--- config.mk ---
export PLATFORM = asap7
export DESIGN_NAME = dds_phase_accum
export DESIGN_NICKNAME = d
export VERILOG_FILES = /design/src/rtl/dds_pkg.sv /design/src/rtl/dds_sweep_ctrl.sv /design/src/rtl/dds_phase_accum.sv
export SDC_FILE = /design/constraint.sdc
export NUM_CORES = 1
export LEC_CHECK = 0
export BUFFER_PORTS_ARGS = -buffer_cell BUFx3_ASAP7_75t_R
export CELL_PAD_IN_SITES_DETAIL_PLACEMENT = 0
export CELL_PAD_IN_SITES_GLOBAL_PLACEMENT = 1
export CORE_UTILIZATION = 49
export CORNER = BC
export DETAILED_ROUTE_END_ITERATION = 12
export PLACE_DENSITY_LB_ADDON = 0.1
export SETUP_SLACK_MARGIN = 40.0
export SLEW_MARGIN = 20
export SYNTH_ARGS = -nofsm -noshare
export SYNTH_HDL_FRONTEND = slang
export SYNTH_HIERARCHICAL = 1
export SYNTH_MINIMUM_KEEP_SIZE = 0
export SYNTH_SLANG_ARGS = --single-unit
--- constraint.sdc ---
# times in ps, capacitances in fF
create_clock -name clk -period 540 [get_ports clk]
set_input_delay 54 -clock clk [delete_from_list [all_inputs] [get_ports clk]]
set_output_delay 54 -clock clk [all_outputs]
set_load 0.5 [all_outputs]
--- src/rtl/dds_pkg.sv ---
// Shared constants and state encoding for the DDS phase accumulator.
// Holds default widths, the sweep divider default and the RUN/SWEEP states.
package dds_pkg;

   localparam int ACC_W_DEF     = 24;
   localparam int PHASE_W_DEF   = 14;
   localparam int SWEEP_DIV_DEF = 256;

   typedef enum logic [0:0] {
      ST_RUN   = 1'b0,
      ST_SWEEP = 1'b1
   } dds_state_t;

endpackage

--- src/rtl/dds_sweep_ctrl.sv ---
// Sweep divider and saturating FTW stepper for the DDS phase accumulator.
// Ports: clk, rst, en, clear (restart divider), active (sweep running),
//   ftw_cur/step/limit (current FTW, increment, end FTW),
//   tick (divider period elapsed), ftw_step (stepped FTW), done (sweep ends).
module dds_sweep_ctrl
   import dds_pkg::*;
#(
   parameter int ACC_W     = ACC_W_DEF,
   parameter int SWEEP_DIV = SWEEP_DIV_DEF
) (
   input  logic             clk,
   input  logic             rst,
   input  logic             en,
   input  logic             clear,
   input  logic             active,
   input  logic [ACC_W-1:0] ftw_cur,
   input  logic [ACC_W-1:0] step,
   input  logic [ACC_W-1:0] limit,
   output logic             tick,
   output logic [ACC_W-1:0] ftw_step,
   output logic             done
);

   localparam int DIV_W = (SWEEP_DIV > 2) ? $clog2(SWEEP_DIV) : 1;
   localparam logic [DIV_W-1:0] DIV_LAST = DIV_W'(SWEEP_DIV - 1);

   logic [DIV_W-1:0] div;
   logic [ACC_W:0]   sum;
   logic             no_move;
   logic             hit;

   always_ff @(posedge clk or posedge rst) begin
      if (rst) begin
         div <= '0;
      end else if (clear) begin
         div <= '0;
      end else if (active && en) begin
         if (div == DIV_LAST)
            div <= '0;
         else
            div <= div + 1'b1;
      end
   end

   assign tick = active & en & (div == DIV_LAST);

   // One extra bit so a step past 2^ACC_W still saturates at limit.
   assign sum     = {1'b0, ftw_cur} + {1'b0, step};
   // A zero step or a limit at/below the current FTW would never converge
   // upward; leave the FTW alone and end the sweep on the first tick.
   assign no_move = (step == '0) | (limit <= ftw_cur);
   assign hit     = (sum >= {1'b0, limit});

   always_comb begin
      ftw_step = ftw_cur;
      if (!no_move)
         ftw_step = hit ? limit : sum[ACC_W-1:0];
   end

   assign done = tick & (no_move | hit);

endmodule

--- src/rtl/dds_phase_accum.sv ---
// DDS phase accumulator: integrates the active FTW, outputs truncated phase
// plus offset, loads new FTWs glitch-free at wrap and runs upward sweeps.
// Ports: clk, rst (async, active-high), en, ftw_in/ftw_valid/ftw_ready,
//   sweep_start/sweep_step/sweep_limit, phase_off, phase_sync,
//   phase (registered), wrap (carry pulse), busy (load pending or sweeping).
module dds_phase_accum
   import dds_pkg::*;
#(
   parameter int ACC_W     = ACC_W_DEF,
   parameter int PHASE_W   = PHASE_W_DEF,
   parameter int SWEEP_DIV = SWEEP_DIV_DEF
) (
   input  logic               clk,
   input  logic               rst,
   input  logic               en,
   input  logic [ACC_W-1:0]   ftw_in,
   input  logic               ftw_valid,
   output logic               ftw_ready,
   input  logic               sweep_start,
   input  logic [ACC_W-1:0]   sweep_step,
   input  logic [ACC_W-1:0]   sweep_limit,
   input  logic [PHASE_W-1:0] phase_off,
   input  logic               phase_sync,
   output logic [PHASE_W-1:0] phase,
   output logic               wrap,
   output logic               busy
);

   dds_state_t       state;
   logic [ACC_W-1:0] acc;
   logic [ACC_W-1:0] acc_next;
   logic [ACC_W-1:0] ftw_act;
   logic [ACC_W-1:0] shadow;
   logic             pending;
   logic [ACC_W:0]   sum;
   logic             carry;
   logic             accept;
   logic             apply;
   logic             start;
   logic             sweeping;
   logic             tick;
   logic             done;
   logic [ACC_W-1:0] ftw_sw;

   assign sum   = {1'b0, acc} + {1'b0, ftw_act};
   // A sync cycle discards the add, so its carry is not a real wrap.
   assign carry = en & ~phase_sync & sum[ACC_W];

   always_comb begin
      acc_next = acc;
      if (phase_sync)
         acc_next = '0;
      else if (en)
         acc_next = sum[ACC_W-1:0];
   end

   assign sweeping  = (state == ST_SWEEP);
   assign ftw_ready = ~pending & ~sweeping;
   assign busy      = pending | sweeping;
   assign accept    = ftw_valid & ftw_ready;
   // Without an enable or with a zero FTW no wrap will ever come,
   // so the shadow word is taken straight away.
   assign apply     = pending & (carry | ~en | (ftw_act == '0));
   assign start     = sweep_start & ~sweeping & ~pending & ~accept;

   dds_sweep_ctrl #(
      .ACC_W     (ACC_W),
      .SWEEP_DIV (SWEEP_DIV)
   ) u_sweep (
      .clk      (clk),
      .rst      (rst),
      .en       (en),
      .clear    (start),
      .active   (sweeping),
      .ftw_cur  (ftw_act),
      .step     (sweep_step),
      .limit    (sweep_limit),
      .tick     (tick),
      .ftw_step (ftw_sw),
      .done     (done)
   );

   always_ff @(posedge clk or posedge rst) begin
      if (rst) begin
         acc     <= '0;
         ftw_act <= '0;
         shadow  <= '0;
         pending <= 1'b0;
         state   <= ST_RUN;
         phase   <= '0;
         wrap    <= 1'b0;
      end else begin
         acc   <= acc_next;
         wrap  <= carry;
         phase <= acc_next[ACC_W-1 -: PHASE_W] + phase_off;

         if (accept) begin
            shadow  <= ftw_in;
            pending <= 1'b1;
         end else if (apply) begin
            ftw_act <= shadow;
            pending <= 1'b0;
         end

         unique case (state)
            ST_RUN: begin
               if (start)
                  state <= ST_SWEEP;
            end
            ST_SWEEP: begin
               if (tick) begin
                  ftw_act <= ftw_sw;
                  if (done)
                     state <= ST_RUN;
               end
            end
            default: state <= ST_RUN;
         endcase
      end
   end

endmodule

# Word-level counts from Yosys, hierarchy flattened
# Index checks and enable logic that the tools add are counted.
# op_classes
eq_ne,2
mux,17
magnitude_cmp,2
n_addsub,4
bitwise,21
reduce_logical,6
# op_table
operator,count
24-bit 2-to-1 mux,8
24-bit by 24-bit adder with 25-bit output,2
24-bit zero test,2
25-bit by 24-bit greater-or-equal comparator with 1-bit output,1
24-bit <= comparator,1
8-bit 2-to-1 mux,3
14-bit adder,1
1-bit bitwise AND,11
8-bit by 1-bit adder with 8-bit output (second input constant),1
8-bit == test (second input constant),1
2-bit nonzero test,3
1-bit 2-to-1 mux,5
1-bit inverter,5
1-bit OR,5
3-bit != test (second input constant),1
1-bit case mux with 2 select lines,1
1-bit logical AND,1
# word_totals
elab_cells,61
in_bits,92
regBits,97

# Logic depth before layout (Yosys ltp)
# Gate-level depths: netlist of the first run.
# logic_depth
ltp_word,10
depth_mapped,20
mapped_depth_nobuf,19

# Hierarchy
# The synthesis of the first run kept the hierarchy.
# by_module_without_submodules
module,area_each_um2,cells_each,instances
dds_phase_accum,103.328,784,1
dds_sweep_ctrl,67.476,585,1

# Worst setup path after synthesis of the first run
# No wires, ideal clock.
# synth_timing
path_kind,register to register
start,register ftw_act[0]
end,register state
required_ps,525.3
setup_slack_ps,73.0
arrival_ps,452.3
stages_incl_launch_ff,19
setup_time_ps,14.7
path_cell_list,DFFASRHQNx1 > BUFx6f > INVx1 > BUFx2 > AND2x2 > FAx1 > MAJx2 > AO211x2 > AOI211x1 > OR5x1 > AO32x1 > OA211x2 > AOI221x1 > AND4x1 > AOI211x1 > BUFx2 > OA21x2 > NAND2x1 > AO21x1
# synth_via
elab_chain_cells,7
elab_cells_between_ends,9
# synth_lines
item,line,rtl
"start, declared",dds_phase_accum.sv:32,logic [ACC_W-1:0] ftw_act;
"start signal, assigned",dds_phase_accum.sv:101,ftw_act <= shadow;
"start signal, assigned",dds_phase_accum.sv:112,ftw_act <= ftw_sw;
24-bit by 24-bit adder with 25-bit output or 24-bit <= comparator (tied branches),"dds_sweep_ctrl.sv:48, dds_sweep_ctrl.sv:51",
25-bit by 24-bit greater-or-equal comparator with 1-bit output or 1-bit OR (tied branches),"dds_sweep_ctrl.sv:52, dds_sweep_ctrl.sv:51",
1-bit OR (*),dds_sweep_ctrl.sv:60,assign done = tick & (no_move | hit);
1-bit bitwise AND (*),dds_sweep_ctrl.sv:60,
via done,dds_phase_accum.sv:42,logic done;
1-bit 2-to-1 mux (*),dds_phase_accum.sv:113,if (done)
1-bit 2-to-1 mux (*),dds_phase_accum.sv:111,if (tick) begin
1-bit case mux with 2 select lines (*),dds_phase_accum.sv:105,unique case (state)
"end signal, assigned",dds_phase_accum.sv:108,state <= ST_SWEEP;
"end signal, assigned",dds_phase_accum.sv:114,state <= ST_RUN;
"end signal, assigned",dds_phase_accum.sv:117,default: state <= ST_RUN;
"end, declared",dds_phase_accum.sv:29,dds_state_t state;
# The timed path passes the listed nets; every way through them passes the cells marked *.
# A chain may end at the register's enable or synchronous reset.

# Worst setup path in the final report of the first run
# layout_timing
start,register ftw_act[7]
end,register phase[10]
# layout_via
elab_chain_cells,4
# layout_lines
item,line,rtl
24-bit by 24-bit adder with 25-bit output,dds_phase_accum.sv:45,"assign sum = {1'b0, acc} + {1'b0, ftw_act};"
24-bit 2-to-1 mux,dds_phase_accum.sv:53,else if (en)
24-bit 2-to-1 mux,dds_phase_accum.sv:51,if (phase_sync)
via acc_next[10],dds_phase_accum.sv:31,logic [ACC_W-1:0] acc_next;
14-bit adder,dds_phase_accum.sv:95,phase <= acc_next[ACC_W-1 -: PHASE_W] + phase_off;
"end signal, assigned",dds_phase_accum.sv:95,
"end, declared",dds_phase_accum.sv:24,"output logic [PHASE_W-1:0] phase,"
# The timed path passes the listed nets, and every way through them passes these cells. The select of a mux whose other input is x is not followed.

==> impl_metrics.tcl, run 1 <==
set metrics [dict create \
    root_buffer "BUFx4" \
    yosysSeqAreaShare 0.215 \
    power.density_nw_per_um2 19300 \
    grt_start_max_net_pins 59 \
    r2r_end "phase[10]$_DFF_PP0_" \
    cts_buffers 9 \
    finalHoldViolations 0 \
    fin_crit_ps 486 \
    num_io_pins 109 \
    dr.pass1.iters 4 \
    synth_xor_area_frac 0.131 \
    synth_area_per_cell_um2 0.125 \
    multiInputGateArea_um2 120 \
    tns_ps 0 \
    gp_congestion 0.573 \
    synth.area.top_cells "DFFASRHQNx1 22%, XNOR2x2 7.2%, AO21x1 5.9%" \
    drc 0 \
    cpLargestDelayFamily "compound AO/OA/AOI/OAI gates" \
    worstPathMaxFanout 8 \
    synth_async_sr_flop_share 1.00 \
    final_nets 1614 \
    worstSetupPathDepth 19 \
    die_y_um 20.7 \
    setup_ws_ps 53.8 \
    dieArea_um2 427 \
    grt_pass1_vias 11600 \
    final_util 0.543 \
    p_leak_uw 0.114 \
    cpMostUsedCell "MAJx2" \
    worst-path-buf-inv 1 \
    synth_area_um2 171 \
    ys.flop_type "DFFASRHQNx1" \
    clockBufferDepth 2 \
    tightest_slew_ps 190 \
    synth_compound_area_frac 0.274 \
    hold_slack_ps 9.82 \
    clock.fmax_ghz 2.06 \
    worstPathRequired_ps 579 \
    grt.total_usage 0.111 \
    cts_htree_levels 3 \
    hp-class "input pin to async pin" \
    coreArea_um2 342 \
    synth_comb_area_leader "compound AO/OA/AOI/OAI gates" \
    place_hpwl_mm 3.24 \
    clk_pin_slew_ps 23 \
    nFillCells 1927 \
    clkSinkCount 97 \
    fin_crit_sh 0.900 \
    avgRoutedWirePerCell_um 2.42 \
    dp_slack_ps 51.5 \
    grt_pass1_wl_mm 6.09 \
    layout_common_cells "141 x INVx1, 138 x BUFx3, 114 x AO21x1" \
    peakVddDrop_mv 3.96 \
    vias 13000 \
    outcome "complete, no violations" \
    grt_setup_unrepaired "false" \
    layout.area.seq_um2 36.8 \
    slowest_stage "DFFASRHQNx1" \
    cp-start-kind "register" \
    synth_cell_types 44 \
    clock-skew-final_ps 4.35 \
    clk_latency_ps 52 \
    slowest_delay_ps 67 \
    critPathCaptureType "register" \
    drive_gt1_frac 0.428 \
    initial_utilization 0.499 \
    synth_seq_cells 97 \
    relSlewSlack 0.406 \
    cp_cell_sequence "XNOR2x2 > OR4x1 > AO21x2 > OAI21x1 > XNOR2x2 > NAND3x1 > AOI21x1 > AND2x2 > FAx1 > INVx1 > OR2x2 > OA31x2 > MAJx2 > MAJx2 > OA21x2 > MAJx2 > AO21x1 > AO21x1 > XOR2x2" \
    finalSetupViolations 0 \
    maxSlewViolCount 0 \
    worst_r2r_path_depth 19 \
    yosysWarnings 33 \
    die_w_um 20.7 \
    syn-instance-count 1369 \
    synthAdderAreaFrac 0.0493 \
    routed_via_density 7.83 \
    grt-ovfl-total 0 \
    syn_to_final_growth_pct 8.68 \
    drv_cap 0 \
    rows 68 \
    n_antenna_cell 0 \
    reg2reg_slack_ps 54 \
    dr.first_iter.drc_count 352 \
    cts_tree "done" \
    critical_path_class "register to register" \
    routed_wl_mm 4.01 \
    portBuffers 108 \
    layout_commonest_cell "INVx1" \
    drtAntennaViolNets 0 \
    yosysTopAreaCell "DFFASRHQNx1" \
    crit_arrival_ps 525 \
    r2r-start "ftw_act[7]$_DFF_PP0_" \
    synth_top_area_frac 0.215 \
    yosys.area_share.simple 0.249 \
]
==> cell families after synthesis <==
logic type               count (synthesis)
AND/OR/NAND/NOR                        451
AO/OA/AOI/OAI                          382
buffers and inverters                  235
XOR/XNOR                               139
flip-flops                              97
adder cells (fa/ha/maj)                 63
other                                    2
==> timing repair <==
action / in CTS / in global routing
hold buffers: 0 / 0
gates resized for setup: 0 / 1
setup buffers: 0 / 4
setup endpoints to repair: 0 / 1
==> flip-flops by register name (all words and copies together) (netlist names) <==
name,flops
phase,14
u_sweep/div,8
ftw_act,24
shadow,24
acc,24
wrap,1
state,1
pending,1
==> worst max-delay path by stage <==
stage / startpoint / to
final: ftw_act[7]$_DFF_PP0_ / phase[10]$_DFF_PP0_
after global routing: ftw_act[2]$_DFF_PP0_ / phase[10]$_DFF_PP0_
after CTS: ftw_act[2]$_DFF_PP0_ / phase[10]$_DFF_PP0_
after detailed placement: ftw_act[3]$_DFF_PP0_ / phase[10]$_DFF_PP0_
after global placement: ftw_act[3]$_DFF_PP0_ / phase[10]$_DFF_PP0_
after floorplan: ftw_act[0]$_DFF_PP0_ / state$_DFF_PP0_
==> per-stage QoR <==
| stage | instances | total power, µW | cell area, µm² |
|---|---|---|---|
| finish | 1661 | 3580 | 186 |
| global route | 1661 | 3700 | 186 |
| CTS | 1657 | 3560 | 185 |
| detailed placement | 1641 | 3370 | 183 |
| global placement | 1641 | 3360 | 183 |
| floorplan | 1464 | 3140 | 175 |
==> metal layers <==
metal,wire [µm],GRT usage,up-vias
M1,-,-,5019
M2,1620,0.262,7301
M3,2030,0.234,605
M4,278,0.0199,79
M5,83,0.0211,0
M6,0,0,0
M7,0,0,-
==> power by group <==
group          internal, µW  leakage (µW)  switching, µW  total [µW]
Combinational          1460         0.101           1320        2780
Clock                  90.3       0.00177            101         192
Sequential              456        0.0114            150         606
Total                  2010         0.114           1570        3580
==> cell usage after synthesis (46+ instances only) <==
library cell / count
OA21x2: 56
MAJx2: 61
BUFx2: 72
XOR2x2: 57
XNOR2x2: 77
INVx1: 142
NAND2x1: 74
AND3x1: 66
OR2x2: 46
OA211x2: 54
DFFASRHQNx1: 97
AO21x1: 115
AND2x2: 105
==> final cells by class <==
cell class                 count  share of cell area
multi-input combinational   1035               0.648
sequential                    97               0.198
timing repair buffer         138              0.0650
inverter                     142              0.0335
tie                           97              0.0229
tap                          136              0.0214
clock buffer                  13             0.00966
clock inverter                 3             0.00165
==> worst reg2reg max path: stages, from the launching register on <==
cell	delay (ps)
DFFASRHQNx1	67
XNOR2x2	35
OR4x1	31
AO21x2	26
OAI21x1	21
XNOR2x2	31
NAND3x1	17
AOI21x1	14
AND2x2	19
FAx1	21
INVx1	12
OR2x2	18
OA31x2	19
MAJx2	23
MAJx2	21
OA21x2	19
MAJx2	22
AO21x1	18
AO21x1	17
XOR2x2	24
No activity file was read; power rests on OpenSTA's default activity.
==> run 2, diff against run 1 <==
--- a/config.mk
+++ b/config.mk
@@ -11,11 +11,10 @@
 export CORE_UTILIZATION = 49
 export CORNER = BC
 export DETAILED_ROUTE_END_ITERATION = 12
-export PLACE_DENSITY_LB_ADDON = 0.1
+export GPL_TIMING_DRIVEN = 1
+export PLACE_DENSITY_LB_ADDON = 0.2
 export SETUP_SLACK_MARGIN = 40.0
 export SLEW_MARGIN = 20
 export SYNTH_ARGS = -nofsm -noshare
 export SYNTH_HDL_FRONTEND = slang
-export SYNTH_HIERARCHICAL = 1
-export SYNTH_MINIMUM_KEEP_SIZE = 0
 export SYNTH_SLANG_ARGS = --single-unit
==> impl_metrics.tcl, run 2 <==
set metrics [dict create \
    outcome "complete, no violations" \
    combPwrFrac 0.734 \
    coreArea_um2 300 \
    worstSetupStartpoint "ftw_act[0]$_DFFE_PP0P_" \
    cts_tree "done" \
    clockBufferDepth 2 \
    finalPower_uw 3150 \
    synth_common_cells "110 x INVx1, 97 x DFFASRHQNx1, 85 x XNOR2x2, 76 x AO21x1, 74 x AND2x2" \
    num_io_pins 109 \
    reg2reg_slack_ps 51 \
    avgRoutedWirePerCell_um 2.38 \
    synth_top_area_frac 0.247 \
    routed_wl_mm 3.43 \
    rows 64 \
    finalHoldViolations 0 \
    peakVddDrop_mv 3.90 \
    cpMostUsedCell "AO21x1" \
    drc 0 \
    die_w_um 19.4 \
    cts_buffers 9 \
    cp-start-kind "register" \
    r2r-start "ftw_act[0]$_DFFE_PP0P_" \
    relSlewSlack 0.522 \
    synth_most_common_cell "INVx1" \
    synth_area_per_cell_um2 0.130 \
    drive_gt1_frac 0.443 \
    cp_cell_sequence "INVx1 > AND2x2 > FAx1 > INVx1 > MAJx2 > MAJx2 > AO21x1 > AO21x1 > AO21x1 > XNOR2x2 > XNOR2x2 > OA211x2 > OA211x2 > AO21x2 > OAI21x1 > BUFx3 > AO21x1 > AO21x2" \
    vias 11300 \
    grt_pass1_wl_mm 5.23 \
    intPower_uw 1800 \
    drv_cap 0 \
    synth_area_um2 149 \
    yosysWarnings 1 \
    layout_commonest_cell "BUFx3" \
    r2r_end "ftw_act[21]$_DFFE_PP0P_" \
    synth.area.top_cells "DFFASRHQNx1 25%, XNOR2x2 9.2%, MAJx2 4.7%" \
    drtAntennaViolNets 0 \
    fin_crit_ps 489 \
    clock-skew-final_ps 6.22 \
    clkSinkCount 97 \
    power.switching_uw 1350 \
    p_seq_frac 0.209 \
    clk_latency_ps 54 \
    portBuffers 108 \
    syn-instance-count 1141 \
    synth_seq_cells 97 \
    dr.pass1.iters 4 \
    tightest_slew_ps 153 \
    yosysSeqAreaShare 0.247 \
    die_y_um 19.4 \
    dp_slack_ps 55.9 \
    stdcell_area_um2 163 \
    dieArea_um2 378 \
    critical_path_class "register to register" \
    p_leak_uw 0.0992 \
    setup_ws_ps 50.9 \
    clk_pin_slew_ps 25 \
    yosysTopAreaCell "DFFASRHQNx1" \
    power.density_nw_per_um2 19300 \
    synth_async_sr_flop_share 1.00 \
    finalSetupViolations 0 \
    hold_end "pending$_DFFE_PP0P_" \
    grt-ovfl-total 0 \
    hp-start "ftw_valid" \
    maxSlewViolCount 0 \
    worstPathMaxFanout 25 \
    root_buffer "BUFx4" \
    largest_registers "acc: 24 flops, ftw_act: 24 flops, shadow: 24 flops" \
    initial_utilization 0.496 \
    critPathCaptureType "register" \
    worstPathRequired_ps 579 \
    cts_htree_levels 3 \
    routed_via_density 7.85 \
    synth_cell_types 58 \
    grt_start_max_net_pins 61 \
    place_area_um2 161 \
    slowest_delay_ps 66 \
    crit_arrival_ps 528 \
    tns_ps 0 \
    final_nets 1400 \
    grt_pass1_vias 9968 \
    swShare 0.427 \
    syn_to_final_growth_pct 9.77 \
    worst_r2r_path_depth 18 \
    post_cts_resized 0 \
    hp-class "input pin to register" \
    gp_congestion 0.574 \
    fin_crit_sh 0.906 \
    place_hpwl_mm 2.68 \
    n_antenna_cell 0 \
    slowest_stage "DFFASRHQNx1" \
    ys.flop_type "DFFASRHQNx1" \
    layout_common_cells "126 x BUFx3, 109 x INVx1, 97 x DFFASRHQNx1, 97 x TIEHIx1, 85 x XNOR2x2" \
    grt.total_usage 0.108 \
    clock.fmax_ghz 2.04 \
    holdPathStages 2 \
    clkPwrFrac 0.056 \
    grt_setup_unrepaired "false" \
    dr.first_iter.drc_count 264 \
    cts_hold_buf 0 \
]
-- run 2: worst max-delay path by stage --
stage | end | slack (ps) | cells after the start
floorplan | phase[12]$_DFF_PP0_ | 89 | 18
global placement | phase[12]$_DFF_PP0_ | 60 | 17
detailed placement | phase[12]$_DFF_PP0_ | 56 | 17
CTS | phase[12]$_DFF_PP0_ | 52 | 17
global route | ftw_act[21]$_DFFE_PP0P_ | 40 | 18
finish | ftw_act[21]$_DFFE_PP0P_ | 51 | 18
-- run 2: power by group through the flow --
| stage | Sequential [µW] | Combinational (µW) | Clock [µW] |
|---|---|---|---|
| floorplan | 544 | 2230 | 0 |
| global placement | 668 | 2280 | 0 |
| detailed placement | 669 | 2290 | 0 |
| CTS | 661 | 2300 | 180 |
| global route | 670 | 2400 | 187 |
| finish | 659 | 2310 | 178 |
-- run 2: logic make-up after synthesis --
family / synth area share
other cells: 0.000294
flops: 0.247
buf+inv: 0.0788
compound gates: 0.264
simple gates: 0.219
xor+xnor: 0.142
fa+ha+maj: 0.0495
-- run 2: layout make-up --
type / instances / area (µm²)
Fill cell: 1693 / 137
Multi-Input combinational cell: 860 / 100
Sequential cell: 97 / 36.8
Timing Repair Buffer: 127 / 11.2
Inverter: 114 / 5.10
Tie cell: 97 / 4.24
Tap cell: 128 / 3.73
Clock buffer: 11 / 1.39
Clock inverter: 5 / 0.700
-- run 2: per-layer routing --
| metal | share of wire | track usage | wire [µm] | up-vias |
|---|---|---|---|---|
| M4 | 0.089 | 0.0248 | 305 | 72 |
| M6 | 0 | 0 | 0 | 0 |
| M1 | - | - | - | 4225 |
| M3 | 0.48 | 0.214 | 1650 | 636 |
| M2 | 0.41 | 0.262 | 1390 | 6357 |
| M5 | 0.023 | 0.0254 | 79 | 0 |
| M7 | 0 | 0 | 0 | - |
-- run 2: metrics by stage --
step	std cells	utilization	hold slack, ps
6_report	1439	0.544	10.6
5_1_grt	1439	0.544	6.65
4_1_cts	1437	0.543	8.77
3_5_place_dp	1421	0.536	42.4
3_3_place_gp	1421	0.536	42.3
2_1_floorplan	1237	-	40.3
-- run 2: worst max-delay path, delay by kind of cell, from the launching register on --
kind,cells,cell delay [ps]
AOI/OAI and AO/OA,9,210
adders and majority gates,3,71
DFF,1,66
buffers and inverters,3,53
xor gates and xnor gates,2,48
and+or+nand+nor,1,19
-- run 2: repair_timing --
item,CTS,global route
endpoints found under the hold margin,0,0
setup endpoints to repair,0,3
setup buffers,0,2
